===== src/rtl/pi_off_div_ctl_pkg.sv =====
// Shared definitions for the PI off-time controller: FSM states, default
// gains/limits and the internal signed arithmetic width.
package pi_off_div_ctl_pkg;

  typedef enum logic [2:0] {
    IDLE   = 3'd0,
    ERR    = 3'd1,
    CALC   = 3'd2,
    CLAMP  = 3'd3,
    UPDATE = 3'd4
  } state_t;

  // Wide enough that error gain, integrator term and nominal offset never wrap.
  localparam int ARITH_W = 26;

  localparam int KP_SHIFT_DEF      = 2;
  localparam int KI_SHIFT_DEF      = 4;
  localparam int INT_LIM_DEF       = 4096;
  localparam int OFF_NOM_DEF       = 100;
  localparam int OFF_MIN_DEF       = 20;
  localparam int OFF_MAX_DEF       = 400;
  localparam int START_SAMPLES_DEF = 8;

endpackage


===== src/rtl/pi_sat_clamp.sv =====
// Combinational signed saturation of din into the closed range [lo, hi].
module pi_sat_clamp #(
  parameter int W = 26
) (
  input  logic signed [W-1:0] din,
  input  logic signed [W-1:0] lo,
  input  logic signed [W-1:0] hi,
  output logic signed [W-1:0] dout
);

  always_comb begin
    if (din < lo)      dout = lo;
    else if (din > hi) dout = hi;
    else               dout = din;
  end

endmodule


===== src/rtl/pi_off_div_ctl.sv =====
// PI loop turning ADC samples into a PWM off count, one sample per five cycles,
// with a fixed-off-count soft-start period after reset or enable.
module pi_off_div_ctl
  import pi_off_div_ctl_pkg::*;
#(
  parameter int CNT_WIDTH     = 16,
  parameter int ADC_WIDTH     = 12,
  parameter int KP_SHIFT      = KP_SHIFT_DEF,
  parameter int KI_SHIFT      = KI_SHIFT_DEF,
  parameter int INT_LIM       = INT_LIM_DEF,
  parameter int OFF_NOM       = OFF_NOM_DEF,
  parameter int OFF_MIN       = OFF_MIN_DEF,
  parameter int OFF_MAX       = OFF_MAX_DEF,
  parameter int START_SAMPLES = START_SAMPLES_DEF
) (
  input  logic                 clk,
  input  logic                 rst,
  input  logic                 enable,
  input  logic                 adc_valid,
  input  logic [ADC_WIDTH-1:0] adc_data,
  input  logic [ADC_WIDTH-1:0] setpoint,
  output logic                 adc_ready,
  output logic [CNT_WIDTH-1:0] off_div,
  output logic                 pwm_chg,
  output logic                 act_ctl
);

  if (OFF_MIN > OFF_NOM || OFF_NOM > OFF_MAX || START_SAMPLES < 1) begin : g_param_chk
    $error("pi_off_div_ctl: need OFF_MIN <= OFF_NOM <= OFF_MAX and START_SAMPLES >= 1");
  end

  localparam int SS_W = $clog2(START_SAMPLES + 1);

  typedef logic signed [ARITH_W-1:0] arith_t;

  localparam arith_t INT_HI  = arith_t'(INT_LIM);
  localparam arith_t INT_LO  = -arith_t'(INT_LIM);
  localparam arith_t NOM_S   = arith_t'(OFF_NOM);
  localparam arith_t MIN_S   = arith_t'(OFF_MIN);
  localparam arith_t MAX_S   = arith_t'(OFF_MAX);
  localparam logic [CNT_WIDTH-1:0] OFF_MAX_C = CNT_WIDTH'(OFF_MAX);
  localparam logic [SS_W-1:0]      SS_DONE   = SS_W'(START_SAMPLES);

  state_t state, state_next;
  logic   accept;

  logic [ADC_WIDTH-1:0]     adc_p0, sp_p0;
  logic signed [ADC_WIDTH:0] err_c, err_p1;
  arith_t err_x, err_p1_x;
  arith_t integ, integ_sum, integ_sat;
  arith_t term_c, cand_p2, clamp_c, res_p3;
  logic [SS_W-1:0] ss_cnt;

  assign accept = adc_valid && adc_ready;

  // FSM: state register
  always_ff @(posedge clk or posedge rst) begin
    if (rst) state <= IDLE;
    else     state <= state_next;
  end

  // FSM: next state; dropping enable abandons any in-flight calculation
  always_comb begin
    state_next = state;
    if (!enable) begin
      state_next = IDLE;
    end else begin
      case (state)
        IDLE:    if (accept) state_next = ERR;
        ERR:     state_next = CALC;
        CALC:    state_next = CLAMP;
        CLAMP:   state_next = UPDATE;
        UPDATE:  state_next = IDLE;
        default: state_next = IDLE;
      endcase
    end
  end

  // FSM: outputs
  always_comb begin
    adc_ready = (state == IDLE) && enable && !rst;
  end

  assign err_c     = $signed({1'b0, sp_p0}) - $signed({1'b0, adc_p0});
  assign err_x     = {{(ARITH_W-ADC_WIDTH-1){err_c[ADC_WIDTH]}}, err_c};
  assign err_p1_x  = {{(ARITH_W-ADC_WIDTH-1){err_p1[ADC_WIDTH]}}, err_p1};
  assign integ_sum = integ + err_x;
  assign term_c    = (err_p1_x <<< KP_SHIFT) + (integ >>> KI_SHIFT);

  pi_sat_clamp #(.W(ARITH_W)) u_int_sat (
    .din  (integ_sum),
    .lo   (INT_LO),
    .hi   (INT_HI),
    .dout (integ_sat)
  );

  pi_sat_clamp #(.W(ARITH_W)) u_out_clamp (
    .din  (cand_p2),
    .lo   (MIN_S),
    .hi   (MAX_S),
    .dout (clamp_c)
  );

  // p0 capture -> p1 error -> p2 candidate -> p3 clamped result
  always_ff @(posedge clk) begin
    if (accept)           begin adc_p0 <= adc_data; sp_p0 <= setpoint; end
    if (state == ERR)     err_p1  <= err_c;
    if (state == CALC)    cand_p2 <= NOM_S - term_c;
    if (state == CLAMP)   res_p3  <= act_ctl ? MAX_S : clamp_c;
  end

  // Loop state and registered outputs
  always_ff @(posedge clk or posedge rst) begin
    if (rst) begin
      integ   <= '0;
      ss_cnt  <= '0;
      act_ctl <= 1'b1;
      off_div <= OFF_MAX_C;
      pwm_chg <= 1'b0;
    end else if (!enable) begin
      integ   <= '0;
      ss_cnt  <= '0;
      act_ctl <= 1'b1;
      off_div <= OFF_MAX_C;
      pwm_chg <= 1'b0;
    end else begin
      pwm_chg <= 1'b0;
      if (state == ERR && !act_ctl) integ <= integ_sat;
      if (state == UPDATE) begin
        off_div <= CNT_WIDTH'(res_p3);
        pwm_chg <= 1'b1;
        if (act_ctl) begin
          ss_cnt <= ss_cnt + SS_W'(1);
          if (ss_cnt + SS_W'(1) == SS_DONE) act_ctl <= 1'b0;
        end
      end
    end
  end

endmodule


===== config.mk =====
export PLATFORM = ihp-sg13g2
export DESIGN_NAME = pi_off_div_ctl
export DESIGN_NICKNAME = d
export VERILOG_FILES = /design/src/rtl/pi_off_div_ctl_pkg.sv /design/src/rtl/pi_sat_clamp.sv /design/src/rtl/pi_off_div_ctl.sv
export SDC_FILE = /design/constraint.sdc
export NUM_CORES = 1
export LEC_CHECK = 0
export BUFFER_PORTS_ARGS = -buffer_cell sg13g2_buf_4
export CAP_MARGIN = 0
export CORE_AREA = 30 30 209 195
export DETAILED_ROUTE_END_ITERATION = 10
export DIE_AREA = 0 0 239 225
export PLACE_DENSITY_LB_ADDON = 0.12
export SLEW_MARGIN = 20
export SYNTH_ARGS = -nofsm -noshare
export SYNTH_HDL_FRONTEND = slang
export SYNTH_SLANG_ARGS = --single-unit

===== constraint.sdc =====
create_clock -name clk -period 3.7 [get_ports clk]
set_input_delay 0.185 -clock clk [delete_from_list [all_inputs] [get_ports clk]]
set_output_delay 0.185 -clock clk [all_outputs]
set_load 0.1 [all_outputs]

## Word level (Yosys, flattened, before mapping)

Cells that the tools add are included.

- Flip-flop bits (word level): 128
- Input bits: 28
- Output and inout port bits: 19
- Logic and storage cells: 59

- $add $sub $neg: 5
- $lt $le $gt $ge: 4
- Eq/ne operators: 9
- Mux-type cells: 20
- Reduce and logical (&&, ||, !) cells: 9

Operators by type and width:

| kind | count |
|---|---|
| 2-to-1 mux 26 bit | 4 |
| 2-to-1 mux 16 bit | 2 |
| adder 26 x 13 -> 26 bit | 1 |
| > comparator 26 x 14 -> 1 bit (second input constant) | 1 |
| < comparator 26 x 13 -> 1 bit (second input constant) | 1 |
| > comparator 24 x 10 -> 1 bit (second input constant) | 1 |
| < comparator 24 x 6 -> 1 bit (second input constant) | 1 |
| subtractor 8 x 23 -> 24 bit (first input constant) | 1 |
| adder 15 x 22 -> 23 bit | 1 |
| 2-to-1 mux 9 bit | 2 |
| subtractor 12 x 12 -> 13 bit | 1 |
| 2-to-1 mux 4 bit | 3 |
| case mux 3 bit (4 select lines) | 1 |
| == test 3 x 2 -> 1 bit (second input constant) | 2 |
| 2-to-1 mux 1 bit | 6 |
| 2-to-1 mux 3 bit | 2 |
| != test 2 x 1 -> 1 bit (second input constant) | 3 |
| adder 4 x 1 -> 4 bit (second input constant) | 1 |
| == test 4 bit (second input constant) | 1 |
| logical AND 1 bit | 4 |
| == test 3 x 1 -> 1 bit (second input constant) | 1 |
| == test 3 bit (second input constant) | 1 |
| zero test 3 bit | 1 |
| != test 3 bit (second input constant) | 1 |
| 3 further kinds | 4 |

## Logic depth before layout (Yosys ltp)

Gate-level depths: netlist (run 1).

- Word-level depth: 7
- Depth in mapped cells: 23
- Depth with buffers taken out: 16

## Modules after synthesis

From an unflattened synthesis (run 1), not the netlist that was laid out.

- Cells, all modules: 1816
- Area total of the unflattened synthesis: 23315.1 um^2

By module, submodules not included:

| module | instances | cells each | area an instance (um^2) | sequential area each (um^2) |
|---|---|---|---|---|
| pi_off_div_ctl | 1 | 1016 | 15049.2 | 6221.6 |
| pi_sat_clamp | 2 | 400 | 4132.9 | 0.0 |

## Worst setup path before layout (run 1)

Ideal clock, no wire load.

- Kind: reg2reg
- Start point: reg adc_p0[0]
- End point: reg integ[6]
- Data arrival time: 2.580 ns
- Data required time: 3.581 ns
- Setup slack: 1.001 ns
- Cell stages (with the launch flop): 21
- Buffers on the path: 4
- Clock period less this slack: 2.699 ns
- Cell sequence: dfrbpq_1 > nor2b_2 > buf_8 > a21oi_2 > a221oi_1 > o21ai_1 > or2_1 > buf_2 > xnor2_1 > and3_1 > a21o_1 > o21ai_1 > a21o_1 > a21o_1 > and3_2 > buf_8 > nand3_1 > a22oi_1 > buf_8 > a22oi_1 > a21o_1

- Word-level cells in the longest chain between the ends: 7
- Elaborated cells between the ends (all ways): 8
- Classes of those cells: add/sub (2); order compare (2); mux (4)

Ends and longest elaborated chain:

| item | line | source |
|---|---|---|
| start, declared | pi_off_div_ctl.sv:47 | `logic [ADC_WIDTH-1:0] adc_p0, sp_p0;` |
| start signal, assigned | pi_off_div_ctl.sv:106 | `if (accept) begin adc_p0 <= adc_data; sp_p0 <= setpoint; end` |
| subtractor 12 x 12 -> 13 bit * | pi_off_div_ctl.sv:84 | `assign err_c = $signed({1'b0, sp_p0}) - $signed({1'b0, adc_p0});` |
| adder 26 x 13 -> 26 bit * | pi_off_div_ctl.sv:87 | `assign integ_sum = integ + err_x;` |
| > comparator 26 x 14 -> 1 bit | pi_sat_clamp.sv:13 | `else if (din > hi) dout = hi;` |
| 2-to-1 mux 26 bit | pi_sat_clamp.sv:13 |  |
| 2-to-1 mux 26 bit * | pi_sat_clamp.sv:12 | `if (din < lo) dout = lo;` |
| 2-to-1 mux 26 bit * | pi_off_div_ctl.sv:128 | `if (state == ERR && !act_ctl) integ <= integ_sat;` |
| 2-to-1 mux 26 bit * | pi_off_div_ctl.sv:120 | `end else if (!enable) begin` |
| end signal, assigned | pi_off_div_ctl.sv:128 |  |
| end, declared | pi_off_div_ctl.sv:50 | `arith_t integ, integ_sum, integ_sat;` |

Mark *: on every way between the ends. The rest lies on a longest branch, timed or not. The select of a mux whose other input is x is not followed.
A chain may end at the register's enable or synchronous reset.

## Worst setup path in the final report (run 1)

- Start point: reg adc_p0[0]
- End point: reg integ[7]

The elaborated chain is that of the path after synthesis.

==> results.py, run 1 <==
metrics = {
    "status": {
        "status": "complete, but fails checks",
        "failed_checks": "fanout limit",
    },
    "logic_synthesis": {
        "yosys_most_used_dff": "dfrbpq_1",
        "ys_seq_area_share_pct": 44.00,
        "avgSynthCellArea_sq_um": 15.71,
        "syn_area_sq_mm": 0.01281,
        "synth_cell_type_count": 35,
        "synthCells": 815,
        "ys_seq_elements": 115,
        "ys_warn_count": 1,
    },
    "drt": {
        "routed_wl_mm": 23.36,
        "drt-initial-drc-count": 272,
        "viasPerCell": 5.976,
        "via_count": 5970,
        "antenna_left": 0,
        "drc": 0,
        "routedWlPerCell_microns": 23.39,
        "dr.pass1.iters": 4,
    },
    "timing": {
        "rsz0062_at_grt": "no",
        "relSlewSlack_pct": 85.16,
        "drv_slew": 0,
        "timing.final.ws_setup_ps": 387.3,
        "timing_hold_violations_final": 0,
        "fin_crit_sh_pct": 89.53,
        "drv_fanout": 1,
        "fin_crit_ps": 3313,
        "setup_viol": 0,
        "tightest_slew_ps": 372.0,
        "setup_tns_ps": 0,
        "skew_ps": 5.241,
        "fmax_mhz": 301.9,
    },
    "clocking": {
        "cts_tree": "built",
        "clockRootBuffer": "buf_8",
        "cts.sinks": 115,
        "cts_made_buffers": 49,
        "clk_path_buf_depth": 3,
        "worst_setup_hold_path_clk_slew_ps": 20,
        "clock_latency_ps": 360,
        "htree_num_levels": 5,
    },
    "global_route": {
        "overflow": 0,
        "grt_pass1_vias": 6053,
        "grt_max_degree": 17,
        "antenna_found_initial": 0,
        "grt_pass1_wl_mm": 38.52,
        "grt.total_usage_pct": 5.923,
    },
    "final_layout": {
        "final_nets": 1016,
        "stdcell_area_sq_mm": 0.01563,
        "final_cell_mix": "dfrbpq_1, o21ai_1, tiehi, nand2_1, nor2_1",
        "syn_to_final_growth_pct": 22.03,
        "drive_above_1_share_pct": 10.51,
        "final_cells": 999,
        "antenna_cells": 0,
        "layout_commonest_cell": "dfrbpq_1",
    },
    "worst_setup_path": {
        "worstPathRequired_ps": 3950,
        "reg2reg_depth": 17,
        "worstSetupEndpointType": "register",
        "regToRegStartpoint": "adc_p0[0]$_DFFE_PP_",
        "path_max_fanout": 8,
        "cp-start-kind": "register",
        "startpoint": "adc_p0[0]$_DFFE_PP_",
        "timing.rr.end": "integ[7]$_DFFE_PP0P_",
        "rrSetupSlack_ps": 390,
        "critPathKind": "register to register",
        "arrival_ps": 3560,
    },
    "floorplanning": {
        "row_count": 43,
        "ioPinCount": 47,
        "die_h_microns": 225,
        "die_width_microns": 239,
        "coreArea_sq_mm": 0.02902,
        "tapCellCount": 0,
        "start_util_pct": 44.12,
        "dieArea_sq_mm": 0.05378,
    },
    "flow_run": {
        "drv_cap": 0,
    },
    "worst_hold_path": {
        "min-delay-path-class": "primary input to register",
        "min-delay-start": "setpoint[7]",
        "hold_depth": 2,
        "min_delay_worst_endpoint": "sp_p0[7]$_DFFE_PP_",
    },
    "power": {
        "power_frac_seq_pct": 36.9,
        "total_power_mw": 6.218,
        "p_comb_share_pct": 34.2,
        "power.share.clock_pct": 28.9,
        "netSwitchingFraction_pct": 31.09,
        "p_leak_nw": 945.6,
        "p_per_area_mw_per_mm2": 397.9,
        "switching_power_mw": 1.933,
        "intPower_mw": 4.284,
        "irDropWorstVdd_uv": 5957,
    },
    "placed_design": {
        "io_buffers": 46,
        "dp.cells": 921,
        "place.gp.congestion": 0.5122,
        "dpl.hpwl_mm": 18.03,
        "placed_area_sq_mm": 0.01380,
        "place_ws_ps": 391.0,
    },
}
==> power groups by stage <==
| stage | sequential, mW | clock (mW) | combinational, mW |
|---|---|---|---|
| finish | 2.29 | 1.80 | 2.13 |
| global route | 2.33 | 1.89 | 2.37 |
| CTS | 2.30 | 1.82 | 2.10 |
| detailed placement | 2.31 | 0 | 2.08 |
| global placement | 2.30 | 0 | 2.03 |
| floorplan | 2.21 | 0 | 1.83 |
==> flip-flops by register name (all words and copies together), names as in the netlist <==
register,count
res_p3,16
ss_cnt,4
state,3
sp_p0,12
off_div,16
integ,14
pwm_chg,1
cand_p2,23
err_p1,13
adc_p0,12
act_ctl,1
==> final cells by class <==
| type | instances | area, sq um |
|---|---|---|
| clock buffers | 49 | 1504 |
| tie cells | 76 | 551.6 |
| repair buffers | 103 | 1216 |
| multi-input cells | 599 | 6412 |
| fillers | 1600 | 13400 |
| clock inverters | 13 | 70.76 |
| flip-flops and latches | 115 | 5634 |
| inverters | 44 | 239.5 |
==> Yosys cell counts, types with 23 or more instances <==
library cell	instances	area [sq um]
nor2_1	63	457.2
a21oi_1	50	453.6
xnor2_1	48	696.7
dfrbpq_1	115	5634
inv_1	44	239.5
and2_1	33	299.4
o21ai_1	76	689.5
a21o_1	27	342.9
mux2_1	47	852.8
buf_1	46	333.8
a22oi_1	23	249.5
nand2_1	65	471.7
nand3_1	25	226.8
==> per-layer routing <==
layer	track usage (%)	part of all wire (%)	vias to the layer above	wire, microns
Metal5	0	0	-	0
Metal4	0.1444	2.8	0	647
Metal3	9.451	43	127	10130
Metal2	14.66	54	2661	12580
Metal1	-	-	3182	-
==> per-stage QoR <==
step	hold slack, ps	util, %
4_1_cts	0.2387	53.32
3_5_place_dp	266.2	47.56
6_report	16.79	53.84
2_1_floorplan	254.1	-
3_3_place_gp	267.4	47.56
5_1_grt	0.6808	53.84
==> cells by family (layout without fill, tap and decap cells) <==
logic type                after synthesis  after routing  share of synthesized area (%)
xor gates and xnor gates               70             70                          7.935
DFF                                   115            115                          44.00
and+or+nand+nor                       290            290                          20.11
muxes                                  47             47                          6.660
other                                   1             76                        0.05668
AOI/OAI and AO/OA                     192            192                          15.37
buffers and inverters                 100            209                          5.880
==> how the worst max path moves through the flow <==
stage / end / depth (start not counted)
floorplan: integ[6]$_DFFE_PP0P_ / 20
global route: integ[0]$_DFFE_PP0P_ / 17
finish: integ[7]$_DFFE_PP0P_ / 17
global placement: integ[1]$_DFFE_PP0P_ / 17
detailed placement: integ[3]$_DFFE_PP0P_ / 17
CTS: integ[1]$_DFFE_PP0P_ / 17
==> what timing repair did <==
action / 4_1_cts / 5_1_grt
endpoints found under the setup margin: 0 / 7
endpoints found under the hold margin: 6 / 8
gates resized for setup: 0 / 0
setup buffers: 0 / 2
hold buffers: 6 / 8
==> critical path, cell delays in order, from the launching register on <==
cell,delay (ps)
dfrbpq_1,210
nor2b_2,200
a21oi_2,140
a221oi_1,320
o21ai_1,160
or2_1,170
xnor2_1,290
nand3_1,150
o21ai_1,200
o21ai_1,130
a21oi_1,110
a221oi_1,80
a221oi_1,230
nand3_1,150
a22oi_1,200
buf_1,230
a22oi_1,120
a21o_1,120
Note: power is estimated with default switching activity, not from simulation.
==> inputs of run 2 (changes only) <==
Settings changed: CORE_AREA 30 30 209 195 to 30 30 271 250, DIE_AREA 0 0 239 225 to 0 0 301 280, RECOVER_POWER set to 100, SYNTH_HIERARCHICAL set to 1.
==> results.py, run 2 <==
metrics = {
    "status": {
        "status": "complete, but fails checks",
        "failed_checks": "fanout limit, setup timing",
    },
    "final_layout": {
        "largest_reg_flops": 26,
        "antenna_cells": 0,
        "drive_above_1_share_pct": 6.170,
        "layout_commonest_cell": "buf_1",
        "final_nets": 2524,
        "reg_top3": "integ: 26 flops, cand_p2: 23 flops",
        "syn_to_final_growth_pct": 29.43,
        "final_cell_mix": "buf_1, tielo, nand2_1, inv_1, o21ai_1",
        "largest-register": "integ",
    },
    "timing": {
        "timing_hold_violations_final": 0,
        "relSlewSlack_pct": 76.58,
        "setup_viol": 25,
        "rsz0062_at_grt": "yes",
        "tightest_slew_ps": 587.3,
        "skew_ps": 17.62,
        "fmax_mhz": 236.2,
        "drv_fanout": 1,
        "fin_crit_ps": 4234,
        "drv_slew": 0,
        "timing.final.ws_setup_ps": -534.4,
        "fin_crit_sh_pct": 114.4,
    },
    "clocking": {
        "cts.sinks": 127,
        "cts_tree": "built",
        "worst_setup_hold_path_clk_slew_ps": 30,
        "clock_latency_ps": 380,
        "cts_made_buffers": 49,
        "clockRootBuffer": "buf_8",
        "clk_path_buf_depth": 3,
        "htree_num_levels": 5,
    },
    "drt": {
        "drt-initial-drc-count": 713,
        "dr.pass1.iters": 5,
        "viasPerCell": 5.223,
        "via_count": 13040,
        "antenna_left": 0,
        "routedWlPerCell_microns": 19.29,
        "routed_wl_mm": 48.14,
        "metal3WireLength_mm": 19.40,
        "metal4_length_mm": 1.645,
        "metal2_length_mm": 27.06,
        "drc": 0,
    },
    "global_route": {
        "overflow": 0,
        "grt_pass1_vias": 12600,
        "grt_pass1_wl_mm": 76.83,
        "use_metal3_pct": 11.22,
        "metal4_usage_pct": 0.2002,
        "busiest_layer": "Metal2",
        "antenna_found_initial": 0,
        "metal2_usage_pct": 19.56,
        "grt_max_degree": 26,
        "grt.total_usage_pct": 7.519,
    },
    "floorplanning": {
        "dieArea_sq_mm": 0.08428,
        "start_util_pct": 43.17,
        "die_width_microns": 301,
        "ioPinCount": 47,
        "row_count": 58,
        "tapCellCount": 0,
        "die_h_microns": 280,
        "coreArea_sq_mm": 0.05272,
    },
    "placed_design": {
        "place_ws_ps": -395.8,
        "dpl.hpwl_mm": 38.24,
        "place.gp.congestion": 0.4773,
        "io_buffers": 46,
    },
    "worst_setup_path": {
        "path_max_fanout": 8,
        "crit_cells": 34,
        "slowest_stage": "a221oi_1",
        "worstSetupEndpointType": "register",
        "arrival_ps": 4490,
        "cp_num_buf_inv": 11,
        "path_delay_family": "compound AO/OA/AOI/OAI gates",
        "critPathKind": "register to register",
        "critPathMaxStageDelay_ps": 230,
        "worstPathRequired_ps": 3950,
        "reg2reg_depth": 34,
        "cp-start-kind": "register",
    },
    "logic_synthesis": {
        "syn_area_sq_mm": 0.02276,
        "ys_warn_count": 5,
        "avgSynthCellArea_sq_um": 12.93,
        "synthCells": 1760,
    },
    "power": {
        "irDropWorstVdd_uv": 10950,
        "total_power_mw": 8.388,
        "p_leak_nw": 1582,
        "p_per_area_mw_per_mm2": 284.8,
    },
    "worst_hold_path": {
        "hold_depth": 2,
        "min-delay-path-class": "register to register",
    },
    "flow_run": {
        "drv_cap": 0,
    },
}
run 2: per-stage QoR:
| stage | util (%) | TNS [ps] | cells | area (sq um) | hold slack [ps] |
|---|---|---|---|---|---|
| after floorplan | - | -119.1 | 2176 | 25780 | 252.4 |
| after global placement | 51.28 | -5964 | 2357 | 27040 | 272.4 |
| after detailed placement | 51.28 | -8869 | 2357 | 27040 | 273.0 |
| after CTS | 55.94 | -6816 | 2489 | 29490 | 3.678 |
| after global routing | 55.87 | -20640 | 2496 | 29460 | 301.4 |
| final | 55.87 | -12350 | 2496 | 29460 | 284.5 |
run 2: final cells by class:
| class | count | area (sq um) |
|---|---|---|
| clock buffer | 50 | 1511 |
| clock inverter | 1 | 5.443 |
| fill | 3150 | 23260 |
| inverter | 167 | 912.6 |
| multi-input combinational | 1315 | 13950 |
| sequential | 127 | 6227 |
| tie | 418 | 3034 |
| timing repair buffer | 418 | 3823 |
run 2: what timing repair did:
action                                 in CTS  in global routing
setup endpoints to repair                  25                 25
gates resized for setup                    19                 12
hold buffers                               24                  2
pin swaps                                  27                 20
endpoints found under the hold margin      25                  2
setup buffers                              58                  7
run 2: final timing paths:
check	slack (ps)	from	to
worst min-delay path	280	res_p3[5]$_SDFFCE_PP0P_	res_p3[5]$_SDFFCE_PP0P_
min in group asynchronous	300	rst	integ[21]$_DFFE_PP0P_
max in group asynchronous	2840	rst	off_div[12]$_DFFE_PP0P_
worst max register to register	-530	sp_p0[1]$_DFFE_PP_	integ[23]$_DFFE_PP0P_
worst max-delay path	-530	sp_p0[1]$_DFFE_PP_	integ[23]$_DFFE_PP0P_
worst min register to register	280	res_p3[5]$_SDFFCE_PP0P_	res_p3[5]$_SDFFCE_PP0P_
run 2: per-layer routing:
| layer | vias up | part of all wire [%] |
|---|---|---|
| Metal4 | 2 | 3.4 |
| Metal2 | 5547 | 56 |
| Metal5 | - | 0.062 |
| Metal3 | 279 | 40 |
| Metal1 | 7209 | - |
run 2: worst register-to-register path, delay by kind of cell (launching register included):
family	cells	stage delay (ps)
and+or+nand+nor	9	1040
buffers and inverters	11	1110
AOI/OAI and AO/OA	10	1290
DFF	1	180
xor gates and xnor gates	4	500
run 2: power breakdown:
part | internal, mW | switching (mW) | total (mW)
combinational | 1.81 | 2.30 | 4.11
sequential | 2.23 | 0.208 | 2.44
clock | 1.28 | 0.550 | 1.83
==> inputs of run 3 (changes only) <==
==> constraint.sdc (replaced) <==
create_clock -name clk -period 3.7 [get_ports clk]
set_input_delay 0 -clock clk [delete_from_list [all_inputs] [get_ports clk]]
set_output_delay 0 -clock clk [all_outputs]
set_load 0.1 [all_outputs]
==> results.py, run 3 (synthesis results as in run 2) <==
metrics = {
    "status": {
        "status": "complete, but fails checks",
        "failed_checks": "fanout limit, setup timing",
    },
    "timing": {
        "timing_hold_violations_final": 0,
        "drv_slew": 0,
        "drv_fanout": 1,
        "setup_viol": 26,
        "fin_crit_sh_pct": 117.1,
        "timing.final.ws_setup_ps": -634.0,
        "skew_ps": 10.84,
        "holdWs_ps": 205.8,
        "relSlewSlack_pct": 75.39,
        "fmax_mhz": 230.7,
        "fin_crit_ps": 4334,
        "rsz0062_at_grt": "yes",
        "tightest_slew_ps": 617.2,
    },
    "drt": {
        "antenna_left": 0,
        "via_count": 13140,
        "drc": 0,
        "routedWlPerCell_microns": 19.62,
        "routed_wl_mm": 49.31,
        "drt-initial-drc-count": 685,
        "viasPerCell": 5.228,
        "dr.pass1.iters": 4,
    },
    "final_layout": {
        "antenna_cells": 0,
        "syn_to_final_growth_pct": 30.42,
        "reg_top3": "integ: 26 flops, cand_p2: 23 flops",
        "fillers": 3145,
        "final_cell_mix": "buf_1, tielo, nand2_1, inv_1, o21ai_1",
        "register_area_sq_mm": 0.006227,
        "layout_commonest_cell": "buf_1",
        "final_nets": 2542,
        "drive_above_1_share_pct": 6.446,
        "multi_input_area_sq_mm": 0.01397,
        "largest_reg_flops": 26,
        "largest-register": "integ",
    },
    "global_route": {
        "grt_pass1_wl_mm": 79.80,
        "grt.total_usage_pct": 7.782,
        "grt_max_degree": 26,
        "antenna_found_initial": 0,
        "grt_pass1_vias": 12930,
        "overflow": 0,
    },
    "worst_setup_path": {
        "regToRegStartpoint": "sp_p0[0]$_DFFE_PP_",
        "path_max_fanout": 6,
        "reg2reg_depth": 33,
        "slowest_stage": "nor2_1",
        "critPathCapture": "integ[13]$_DFFE_PP0P_",
        "startpoint": "sp_p0[0]$_DFFE_PP_",
        "arrival_ps": 4580,
        "timing.rr.end": "integ[13]$_DFFE_PP0P_",
        "cp-start-kind": "register",
        "worstPathRequired_ps": 3940,
        "critPathKind": "register to register",
        "crit_cells": 33,
        "rrSetupSlack_ps": -630,
        "cp_num_buf_inv": 10,
        "critPathMaxStageDelay_ps": 200,
        "path_delay_family": "simple AND/OR/NAND/NOR gates",
        "worstSetupEndpointType": "register",
    },
    "clocking": {
        "cts_tree": "built",
        "worst_setup_hold_path_clk_slew_ps": 30,
        "htree_num_levels": 5,
        "clk_path_buf_depth": 3,
        "cts_made_buffers": 49,
        "clockRootBuffer": "buf_8",
        "cts.sinks": 127,
        "clock_latency_ps": 370,
    },
    "floorplanning": {
        "coreArea_sq_mm": 0.05272,
        "die_width_microns": 301,
        "dieArea_sq_mm": 0.08428,
        "tapCellCount": 0,
        "die_h_microns": 280,
        "start_util_pct": 43.17,
        "ioPinCount": 47,
        "row_count": 58,
    },
    "power": {
        "intPower_mw": 5.441,
        "power.share.clock_pct": 21.5,
        "p_per_area_mw_per_mm2": 288.8,
        "switching_power_mw": 3.130,
        "p_comb_share_pct": 50.0,
        "netSwitchingFraction_pct": 36.51,
        "power_frac_seq_pct": 28.6,
        "irDropWorstVdd_uv": 6349,
        "p_leak_nw": 1566,
    },
    "placed_design": {
        "place_ws_ps": -391.3,
        "io_buffers": 46,
        "dpl.hpwl_mm": 38.32,
        "place.gp.congestion": 0.4755,
    },
    "flow_run": {
        "drv_cap": 0,
    },
    "worst_hold_path": {
        "min-delay-path-class": "primary input to register",
    },
}
-- run 3: power by group through the flow --
stage / sequential, mW / clock [mW] / combinational [mW]
3_5_place_dp: 2.47 / 0 / 3.89
5_1_grt: 2.49 / 1.94 / 4.79
3_3_place_gp: 2.46 / 0 / 3.82
4_1_cts: 2.45 / 1.87 / 4.16
6_report: 2.45 / 1.84 / 4.29
2_1_floorplan: 2.36 / 0 / 3.11
-- run 3: layer usage --
layer	vias to the layer above	global-route usage [%]	routed length, microns
Metal3	287	11.48	19700
Metal4	0	0.4466	2017
Metal1	7231	-	-
Metal5	-	0	0
Metal2	5621	20.18	27590
-- run 3: worst min-delay path by stage --
stage,depth (start not counted),slack [ps],startpoint,to
after floorplan,2,120,adc_valid,state[0]$_DFFE_PP0P_
after global placement,2,190,setpoint[6],sp_p0[6]$_DFFE_PP_
after detailed placement,2,200,setpoint[7],sp_p0[7]$_DFFE_PP_
after CTS,3,170,setpoint[11],sp_p0[11]$_DFFE_PP_
after global routing,3,160,setpoint[5],sp_p0[5]$_DFFE_PP_
final,3,210,setpoint[0],sp_p0[0]$_DFFE_PP_
-- run 3: area by class of cell --
cell class                      instances  area share (%)
Clock buffer                           49           5.067
Clock inverter                          1         0.01834
Inverter                              167           3.075
Multi-Input combinational cell       1315           47.07
Sequential cell                       127           20.98
Tie cell                              418           10.22
Timing Repair Buffer                  436           13.58
-- run 3: per-stage QoR --
step | area [sq um] | util (%) | total power, mW | std cells | setup TNS [ps]
after floorplan | 25780 | - | 5.474 | 2176 | -119.1
after CTS | 29680 | 56.30 | 8.480 | 2509 | -9275
after global routing | 29680 | 56.30 | 9.218 | 2513 | -23570
after detailed placement | 27070 | 51.35 | 6.355 | 2361 | -9081
after global placement | 27070 | 51.35 | 6.279 | 2361 | -6830
final | 29680 | 56.30 | 8.573 | 2513 | -15080
-- run 3: tightest hold or removal path, cell delays in order --
cell	delay (ps)
dlygate4sd3_1	360
buf_4	70
mux2_1	100
-- run 3: timing repair --
| action | 4_1_cts | 5_1_grt |
|---|---|---|
| hold buffers | 28 | 0 |
| endpoints found under the setup margin | 25 | 27 |
| resized for setup | 22 | 16 |
| pin swaps | 24 | 30 |
| setup buffers | 70 | 12 |
| gates cloned | 0 | 0 |
| endpoints found under the hold margin | 35 | 0 |
